## src/rtl/waterfall_sequencer_if.sv

```systemverilog
// waterfall_sequencer_if: control/command bundle between a host and the waterfall sequencer
// Ports (master drives): start, stop, pause, mode[1:0], pattern[7:0], rate[DIV_W-1:0]
// Ports (slave drives):  S1, S0, D[7:0], busy, step_tick, pos[2:0]
interface waterfall_sequencer_if #(parameter int DIV_W = 4);
  logic start, stop, pause;
  logic [1:0] mode;
  logic [7:0] pattern;
  logic [DIV_W-1:0] rate;
  logic S1, S0;
  logic [7:0] D;
  logic busy, step_tick;
  logic [2:0] pos;
  modport master(output start, stop, pause, mode, pattern, rate,
                 input S1, S0, D, busy, step_tick, pos);
  modport slave(input start, stop, pause, mode, pattern, rate,
                output S1, S0, D, busy, step_tick, pos);
endinterface

```

## src/rtl/waterfall_sequencer.sv

```systemverilog
// waterfall_sequencer: loads a start pattern into a mode-controlled shift register, then issues timed shift commands
// Ports: CP clock (posedge), CR async active-low reset, bus slave modport carrying
//        start/stop/pause/mode/pattern/rate in and {S1,S0}/D/busy/step_tick/pos out (all outputs registered)
module waterfall_sequencer #(parameter int DIV_W = 4) (
  input logic CP,
  input logic CR,
  waterfall_sequencer_if.slave bus
);
  localparam logic [1:0] IDLE = 2'd0, LOAD = 2'd1, RUN = 2'd2;
  logic [1:0] state, lmode, cmd;
  logic [DIV_W-1:0] lrate, presc;
  logic dir, tick;
  logic [2:0] pos_nx;
  always_comb begin
    tick = presc == lrate;
    cmd = (lmode == 2'b01 || (lmode == 2'b10 && dir)) ? 2'b10 : 2'b01;
    pos_nx = cmd == 2'b10 ? bus.pos - 3'd1 : bus.pos + 3'd1;
  end
  // The edge leaving LOAD already counts as the first prescaler cycle, so rate=0 shifts right after the load.
  always_ff @(posedge CP or negedge CR) begin
    if (!CR) begin
      state <= IDLE;
      lmode <= '0;
      lrate <= '0;
      presc <= '0;
      dir <= 1'b0;
      {bus.S1, bus.S0} <= 2'b00;
      bus.D <= '0;
      bus.busy <= 1'b0;
      bus.step_tick <= 1'b0;
      bus.pos <= '0;
    end else if (bus.stop) begin
      state <= IDLE;
      {bus.S1, bus.S0} <= 2'b00;
      bus.busy <= 1'b0;
      bus.step_tick <= 1'b0;
    end else if (bus.start) begin
      state <= LOAD;
      lmode <= bus.mode;
      lrate <= bus.rate;
      presc <= '0;
      dir <= 1'b0;
      {bus.S1, bus.S0} <= 2'b11;
      bus.D <= bus.pattern;
      bus.busy <= 1'b1;
      bus.step_tick <= 1'b0;
      bus.pos <= '0;
    end else if (state == IDLE) begin
      {bus.S1, bus.S0} <= 2'b00;
      bus.busy <= 1'b0;
      bus.step_tick <= 1'b0;
    end else begin
      state <= RUN;
      {bus.S1, bus.S0} <= 2'b00;
      bus.step_tick <= 1'b0;
      if (!bus.pause) begin
        presc <= tick ? '0 : presc + 1'b1;
        if (tick) begin
          {bus.S1, bus.S0} <= cmd;
          bus.step_tick <= 1'b1;
          bus.pos <= pos_nx;
          if (lmode == 2'b10 && pos_nx == (dir ? 3'd0 : 3'd7)) dir <= ~dir;
          // One-shot: the 7th command still goes out; busy drops on the following IDLE cycle.
          if (lmode == 2'b11 && pos_nx == 3'd7) state <= IDLE;
        end
      end
    end
  end
endmodule

```

## src/flat_wrapper.sv

```systemverilog
// flat-port wrapper written by rule: the top's interface ports become plain ports
module waterfall_sequencer_flat 
#(parameter int DIV_W = 4)
  (CP, CR, bus_start, bus_stop, bus_pause, bus_mode, bus_pattern, bus_rate, bus_S1, bus_S0, bus_D, bus_busy, bus_step_tick, bus_pos);
  waterfall_sequencer_if #(.DIV_W(DIV_W)) bus_i ();
  input logic CP;
  input logic CR;
  input wire logic [$bits(bus_i.start)-1:0] bus_start;
  input wire logic [$bits(bus_i.stop)-1:0] bus_stop;
  input wire logic [$bits(bus_i.pause)-1:0] bus_pause;
  input wire logic [$bits(bus_i.mode)-1:0] bus_mode;
  input wire logic [$bits(bus_i.pattern)-1:0] bus_pattern;
  input wire logic [$bits(bus_i.rate)-1:0] bus_rate;
  output wire logic [$bits(bus_i.S1)-1:0] bus_S1;
  output wire logic [$bits(bus_i.S0)-1:0] bus_S0;
  output wire logic [$bits(bus_i.D)-1:0] bus_D;
  output wire logic [$bits(bus_i.busy)-1:0] bus_busy;
  output wire logic [$bits(bus_i.step_tick)-1:0] bus_step_tick;
  output wire logic [$bits(bus_i.pos)-1:0] bus_pos;
  assign bus_i.start = bus_start;
  assign bus_i.stop = bus_stop;
  assign bus_i.pause = bus_pause;
  assign bus_i.mode = bus_mode;
  assign bus_i.pattern = bus_pattern;
  assign bus_i.rate = bus_rate;
  assign bus_S1 = bus_i.S1;
  assign bus_S0 = bus_i.S0;
  assign bus_D = bus_i.D;
  assign bus_busy = bus_i.busy;
  assign bus_step_tick = bus_i.step_tick;
  assign bus_pos = bus_i.pos;
  waterfall_sequencer #(.DIV_W(DIV_W)) u_core (.CP(CP), .CR(CR), .bus(bus_i));
endmodule
```

## config.mk

```make
export PLATFORM = ihp-sg13g2
export DESIGN_NAME = waterfall_sequencer_flat
export DESIGN_NICKNAME = d
export VERILOG_FILES = /design/src/rtl/waterfall_sequencer_if.sv /design/src/rtl/waterfall_sequencer.sv /design/src/flat_wrapper.sv
export SDC_FILE = /design/constraint.sdc
export NUM_CORES = 1
export LEC_CHECK = 0
export ABC_CLOCK_PERIOD_IN_PS = 1100
export BUFFER_PORTS_ARGS = -buffer_cell sg13g2_buf_2
export CAP_MARGIN = 20
export CELL_PAD_IN_SITES_DETAIL_PLACEMENT = 1
export CELL_PAD_IN_SITES_GLOBAL_PLACEMENT = 1
export CORE_UTILIZATION = 39
export CTS_BUF_LIST = sg13g2_buf_8 sg13g2_buf_16
export CTS_CLUSTER_DIAMETER = 60
export DETAILED_ROUTE_END_ITERATION = 10
export PLACE_DENSITY_LB_ADDON = 0.1
export SYNTH_ARGS = -nofsm -noshare
export SYNTH_HDL_FRONTEND = slang
export SYNTH_SLANG_ARGS = --single-unit
```

## constraint.sdc

```tcl
create_clock -name CP -period 1.1 [get_ports CP]
set_clock_uncertainty 0.2 [all_clocks]
set_input_delay 0.275 -clock CP [delete_from_list [all_inputs] [get_ports CP]]
set_output_delay 0.275 -clock CP [all_outputs]
set_load 0.01 [all_outputs]
```

* After elaboration in Yosys (flattened, before gate mapping)
Cells that the tools add are included. Widths: inputs -> output; s select.
Operators by class: $add $sub $neg 3, multiply operators 0, div/mod/pow operators 0, magnitude comparators 0, equal/unequal tests 10, shifts and indexed selects 0, muxes and demuxes 40, bitwise operators 2, reduce and logical (&&, ||, !) cells 12
Operators with widths (count):
- $mux 1 | 23
- $mux 3 | 6
- $mux 4 | 4
- $mux 2 | 7
- $eq 2x2->1 const B | 3
- $reduce_and 5->1 | 1
- $add 4x1->4 const B | 1
- $eq 4x4->1 | 1
- $ne 2x2->1 const B | 2
- $reduce_and 4->1 | 1
- $reduce_bool 2->1 | 2
- $add 3x1->3 const B | 1
- $eq 3x3->1 | 1
- $eq 3x3->1 const B | 1
- $logic_and 1x1->1 | 3
- $ne 3x3->1 const B | 1
- $reduce_and 3->1 | 1
- $reduce_bool 3->1 | 1
- $sub 3x1->3 const B | 1
- $eq 2x1->1 const B | 1
- $logic_not 2->1 | 1
- $not 1->1 | 2
- $reduce_and 2->1 | 1
- $logic_or 1x1->1 | 1
Storage, ports and cells: bits in registers 28, bits in latches 0, bits in writable memories 0, memory bits (read-only) 0, output and inout bits 15, logic and storage cells 78, memories 0

* Longest topological paths before layout
Gate-level depths: netlist of run 1.
depth in word-level cells 14, gate-level depth with buffers 6, gate-level depth less buffers 6

* Worst setup path after synthesis of run 1
OpenSTA, ideal clock, no wires.
path type reg2reg, from register u_core.presc[0], to register u_core.dir, data arrival time 0.932 ns, required time 0.775 ns, slack -0.157 ns, stages on the path, launching flop included 7, cell sequence dfrbpq_1 > xnor2_1 > nand4_1 > and2_2 > nor3_1 > a21o_2 > a21oi_2
Between the ends: longest elaborated chain between the ends 3
RTL lines:
- start: declaration | RTL line waterfall_sequencer.sv:11 | logic [DIV_W-1:0] lrate, presc;
- start signal: assignment | RTL line waterfall_sequencer.sv:57 | presc <= tick ? '0 : presc + 1'b1;
- $eq 4x4->1 | RTL line waterfall_sequencer.sv:15 | tick = presc == lrate;
- $reduce_bool 2->1 (no line)
- $reduce_and 5->1 (no line)
- end signal: assignment | RTL line waterfall_sequencer.sv:62 | if (lmode == 2'b10 && pos_nx == (dir ? 3'd0 : 3'd7)) dir <= ~dir;
- end: declaration | RTL line waterfall_sequencer.sv:12 | logic dir, tick;
No other way between the ends. A chain may end at the register's enable or synchronous reset.

* Worst setup path in the final report of run 1
from register u_core.lrate[0], to register, netlist name u_core.bus.S0
Between the ends: longest elaborated chain between the ends 6
RTL lines:
- start: declaration | RTL line waterfall_sequencer.sv:11
- start signal: assignment | RTL line waterfall_sequencer.sv:40 | lrate <= bus.rate;
- $eq 4x4->1 | RTL line waterfall_sequencer.sv:15
- $mux 1 | RTL line waterfall_sequencer.sv:58 | if (tick) begin
- $mux 1 | RTL line waterfall_sequencer.sv:56 | if (!bus.pause) begin
- $mux 1 | RTL line waterfall_sequencer.sv:48 | end else if (state == IDLE) begin
- $mux 1 | RTL line waterfall_sequencer.sv:37 | end else if (bus.start) begin
- $mux 1 | RTL line waterfall_sequencer.sv:32 | end else if (bus.stop) begin
No other way between the ends.

==> flow_summary.toml, run 1 <==
[layout]
final_cell_mix = "37 x buf_2, 28 x buf_1, 19 x dfrbpq_1"
drive_gt1_frac = 0.395
layout.cells.non_filler = 185
final_common_cell = "buf_2"
areaGrowthSynthToFinish_pct = 35.9
nFillCells = 380
seqCellArea_sq_mm = 0.00139
fin_nets = 204
multi_input_area_sq_um = 927
antenna_cells = 0

[min_path]
hold_path_class = "reg2reg"

[clock_tree]
cts_sinks = 28
clk_latency_ps = 150
cts_buffers = 5
ctsHoldBuffers = 0
cts_tree = "built"
clock_path_buffers = 2
htreeDepth = 2
root_buffer = "buf_8"
clk_pin_slew_worst_paths_ps = 30

[yosys]
yosys.area.top_type = "dfrbpq_1"
synth_nets = 128
synthFlopType = "dfrbpq_1"
synth.distinct_cells = 24
yosysWarningCount = 1
avgSynthCellArea_sq_um = 21.3
seq_area_frac_synth = 0.592
synthTopCellsByArea = "dfrbpq_1 59%, mux2_1 13%, xnor2_1 4.4%, o21ai_1 3.1%, inv_1 2.1%"
post-synth-top-area-fraction = 0.592
ys_seq_elements = 28
synthCells = 109
netlist_area_sq_mm = 0.00232

[sta]
max_slew.worst_pin.slew_ps = 160
relSlewSlack = 0.936
rsz0062_at_grt = "yes"
fin_ws_ps = -140
hold_violations = 0
layout_min_cycle_time_ps = 1240
finalMaxSlewViolations = 0
finalCritPeriodShare = 1.13
max_freq_mhz = 806
finalSetupViolCount = 10
drv_fanout = 0

[floorplan]
tap_cells = 0
core_sq_mm = 0.00581
row_count = 20
die_h_microns = 112
pin_count = 34
die_w_microns = 112
start_util = 0.399
die-area_sq_mm = 0.0126

[power]
swShare = 0.180
power.total_mw = 2.53
pwr-share-comb = 0.147
p_per_area_mw_per_mm2 = 803
netSwitchingPower_uw = 456
p_leak_nw = 169
internal_power_mw = 2.07
vdd_drop_max_mv = 12.1
p_seq_frac = 0.621
clockPowerShare = 0.231

[place]
dp_hpwl_microns = 3490
portBuffers = 33
gp_congestion = 0.473
placed_cells = 172

[run_status]
status = "finished with violations"
violations = "setup timing"

[worst_setup_path]
cp_num_buf_inv = 2
crit_path_cell_trace = "xnor2_1, nand4_1, buf_4, buf_2, or4_1, o21ai_1"
critPathRequiredTime_ps = 920
end_kind = "register"
critPathMaxFanout = 4
cp-start-kind = "register"
arrival_ps = 1060
slowest_stage = "or4_1"
slowest_delay_ps = 220
path_class = "reg2reg"
cp_top_family = "simple AND/OR/NAND/NOR gates"

[global_routing]
use_metal2 = 0.137
grt_max_degree = 9
track_usage = 0.0506
grt_first_pass_wirelength_microns = 6830
globalRoute.totalOverflow = 0
antenna_found_initial = 0
use_metal4 = 0
grt.busiest_layer = "Metal2"
grt_use_metal3 = 0.0737
grt_pass1_vias = 1089

[routing]
drcViolationCount = 0
num_vias = 1004
via_per_inst = 5.43
drt-total-wl_microns = 4390
first_pass_iters = 4
final_antenna_net_count = 0
drt_iter0_drc = 33
wl_per_cell_microns = 23.7

[job]
drv_cap = 0
Yosys cell counts, types with 2 or more instances:
cell	count
nand2_1	4
buf_1	2
nand3b_1	2
nor3_1	3
nand2b_2	2
or2_1	2
a21oi_1	3
xnor2_1	7
xor2_1	2
o21ai_1	8
nand4_1	3
dfrbpq_1	28
a21oi_2	2
nor2_1	4
inv_1	9
mux2_1	16
nor4_1	3
nand2b_1	3
power by group through the flow:
stage	registers [mW]	clock network (mW)	logic [mW]
3_3_place_gp	1.57	0	0.353
2_1_floorplan	1.59	0	0.161
5_1_grt	1.58	0.637	0.411
6_report	1.57	0.585	0.372
4_1_cts	1.57	0.594	0.369
3_5_place_dp	1.58	0	0.358
per-layer routing:
| metal | wire length [microns] | up-vias |
|---|---|---|
| Metal5 | 0 | - |
| Metal4 | 12 | 0 |
| Metal3 | 1770 | 4 |
| Metal2 | 2610 | 449 |
| Metal1 | - | 551 |
logic make-up (layout without fill, tap and decap cells):
group / after synthesis / after routing / share of synthesized area
AND/OR/NAND/NOR: 31 / 31 / 0.137
flip-flops: 28 / 28 / 0.592
multiplexers: 16 / 16 / 0.125
AO/OA/AOI/OAI: 14 / 14 / 0.0619
buffers and inverters: 11 / 87 / 0.0274
XOR/XNOR: 9 / 9 / 0.0564
worst paths after layout:
check,cells past startpoint,slack [ps],end,from
min reg2reg,1,110,u_core.bus.pos[0],u_core.bus.pos[0]
max,6,-140,u_core.bus.S0,u_core.lrate[0]
min,1,110,u_core.bus.pos[0],u_core.bus.pos[0]
max reg2reg,6,-140,u_core.bus.S0,u_core.lrate[0]
min in group asynchronous,1,230,u_core.presc[3],CR
max in group asynchronous,2,350,u_core.bus.S0,CR
state kept, by name, indices dropped and copies added (netlist names), 2 cells and up:
| register | cells |
|---|---|
| u_core.bus.D | 8 |
| u_core.state | 2 |
| u_core.presc | 4 |
| u_core.bus.pos | 3 |
| u_core.lrate | 4 |
| u_core.lmode | 2 |
layout make-up:
type | count | share of cell area
inverters | 9 | 0.0161
multi-input cells | 70 | 0.295
clock buffers | 5 | 0.0375
flip-flops and latches | 28 | 0.441
clock inverters | 2 | 0.00346
repair buffers | 71 | 0.207
stage by stage:
stage	util	cell area, sq um	worst slack [ps]	hold slack, ps	TNS [ps]
finish	0.542	3150	-140	114	-904
global route	0.542	3150	-217	112	-1800
CTS	0.533	3100	-132	115	-969
detailed placement	0.504	2920	-196	108	-2900
global placement	0.504	2920	-166	101	-2590
floorplan	-	2340	-104	102	-283
repair_timing:
action / CTS / global route
setup endpoints to repair: 11 / 12
pin swaps: 8 / 8
resized for setup: 7 / 7
cloned: 0 / 0
setup buffers: 2 / 4
No activity file was read; power rests on OpenSTA's default activity.
==> inputs of run 2 (changes only) <==
SETUP_SLACK_MARGIN = 0.1   (was not set)
==> run 2 against run 1 <==
The run still ends with setup timing unresolved. Die area stayed put. Hold slack better by 2.7 ps. Critical path depth is 1 higher. Global-route usage is 0.71 points higher. Fmax is 2.1% lower. Count of clock-buffer cells in the layout stayed put. Final cell count is 7.0% higher. Register-to-register slack worse by 30 ps. Flip-flop and latch count stayed put. Non-clock buffer count is 12 higher.
==> flow_summary.toml, run 2 (same netlist as run 1, synthesis figures left out) <==
[clock_tree]
clock_path_buffers = 2
ctsHoldBuffers = 0
cts_sinks = 28
clk_pin_slew_worst_paths_ps = 30
cts_buffers = 5
root_buffer = "buf_8"
htreeDepth = 2
clk_latency_ps = 140
cts_tree = "built"

[layout]
nFillCells = 373
fin_util = 0.582
fin_nets = 216
final_common_cell = "buf_2"
final_cell_mix = "38 x buf_2, 33 x buf_1, 18 x dfrbpq_1"
reg_top3 = "u_core.bus.D: 8 flops, u_core.lrate: 4 flops, u_core.presc: 4 flops"
drive_gt1_frac = 0.424
largest_register_ffs = 8
layout.cells.non_filler = 198
antenna_cells = 0
top_register = "u_core.bus.D"
areaGrowthSynthToFinish_pct = 45.8

[sta]
finalMaxSlewViolations = 0
layout_min_cycle_time_ps = 1270
finalCritPeriodShare = 1.15
rsz0062_at_grt = "yes"
max_slew.worst_pin.slew_ps = 173
relSlewSlack = 0.931
drv_fanout = 0
fin_tns_setup_ps = -1690
finalSetupViolCount = 12
max_freq_mhz = 789
fin_ws_ps = -167
hold_violations = 0

[global_routing]
grt_first_pass_wirelength_microns = 7870
antenna_found_initial = 0
grt_max_degree = 9
globalRoute.totalOverflow = 0
grt_pass1_vias = 1220
track_usage = 0.0577

[worst_setup_path]
arrival_ps = 1090
cp-start-kind = "register"
path_class = "reg2reg"
critPathMaxFanout = 3
critPathRequiredTime_ps = 930
end_kind = "register"
rrSetupSlack_ps = -170

[place]
placed_cells = 178
dp_hpwl_microns = 3770
gp_congestion = 0.467
portBuffers = 33
dp_slack_ps = -186

[routing]
num_vias = 1055
wl_per_cell_microns = 25.3
drt_iter0_drc = 63
first_pass_iters = 4
drt-total-wl_microns = 5020
via_per_inst = 5.33
final_antenna_net_count = 0
drcViolationCount = 0

[floorplan]
start_util = 0.399
die_h_microns = 112
die_w_microns = 112
die-area_sq_mm = 0.0126
pin_count = 34
core_sq_mm = 0.00581
tap_cells = 0
row_count = 20

[power]
vdd_drop_max_mv = 3.82
p_leak_nw = 157
p_per_area_mw_per_mm2 = 783

[run_status]
status = "finished with violations"
violations = "setup timing"

[job]
drv_cap = 0

[min_path]
hold_path_class = "reg2reg"
## run 2: changes by cell type in the layout (fill, tap and decap cells not counted), moves of 2 or more
| cell | before | now |
|---|---|---|
| nor2_1 | 3 | 1 |
| nor2_2 | 2 | 4 |
| buf_8 | 8 | 13 |
| buf_1 | 28 | 33 |
## run 2: report_power, final
group	switching [mW]	internal (mW)
clock network	0.244	0.344
registers	0.0490	1.52
logic	0.196	0.288
total	0.490	2.15
## run 2: layer usage
metal | wire [microns] | track usage | part of all wire
Metal2 | 3240 | 0.170 | 0.65
Metal3 | 1770 | 0.0731 | 0.35
Metal4 | 10 | 0 | 0.0020
Metal5 | 0 | 0 | 0
## run 2: worst paths after layout
check | cells after the start | start | to
max | 7 | u_core.presc[1] | u_core.dir
min | 2 | u_core.bus.busy | u_core.bus.busy
max reg2reg | 7 | u_core.presc[1] | u_core.dir
min reg2reg | 2 | u_core.bus.busy | u_core.bus.busy
max in group asynchronous | 2 | CR | u_core.lmode[0]
min in group asynchronous | 1 | CR | u_core.bus.busy
## run 2: worst max-delay path, cell delays in order, from the launching register on
cell and delay, ps:
dfrbpq_2 190, xnor2_1 90, nand4_1 150, buf_2 130
and2_2 110, nor3_2 80, a21o_2 140, a21oi_2 50
## run 2: area by class of cell
cell class | instances | area (sq um) | area share
sequential | 28 | 1390 | 0.411
multi-input combinational | 70 | 938 | 0.278
timing repair buffer | 83 | 862 | 0.255
clock buffer | 5 | 118 | 0.0349
inverter | 9 | 54.4 | 0.0161
clock inverter | 3 | 16.3 | 0.00483
## run 2: through the flow
stage          hold slack (ps)  cell area (sq um)  power [mW]
5_1_grt                    114               3380        2.75
2_1_floorplan              102               2380        1.76
3_3_place_gp               102               2940        1.93
6_report                   117               3380        2.64
4_1_cts                    116               3300        2.62
3_5_place_dp               107               2940        1.95
## run 2: timing repair
action	in CTS	in global routing
pin swaps	14	7
endpoints found under the setup margin	28	28
setup buffers	11	1
gates resized for setup	22	11
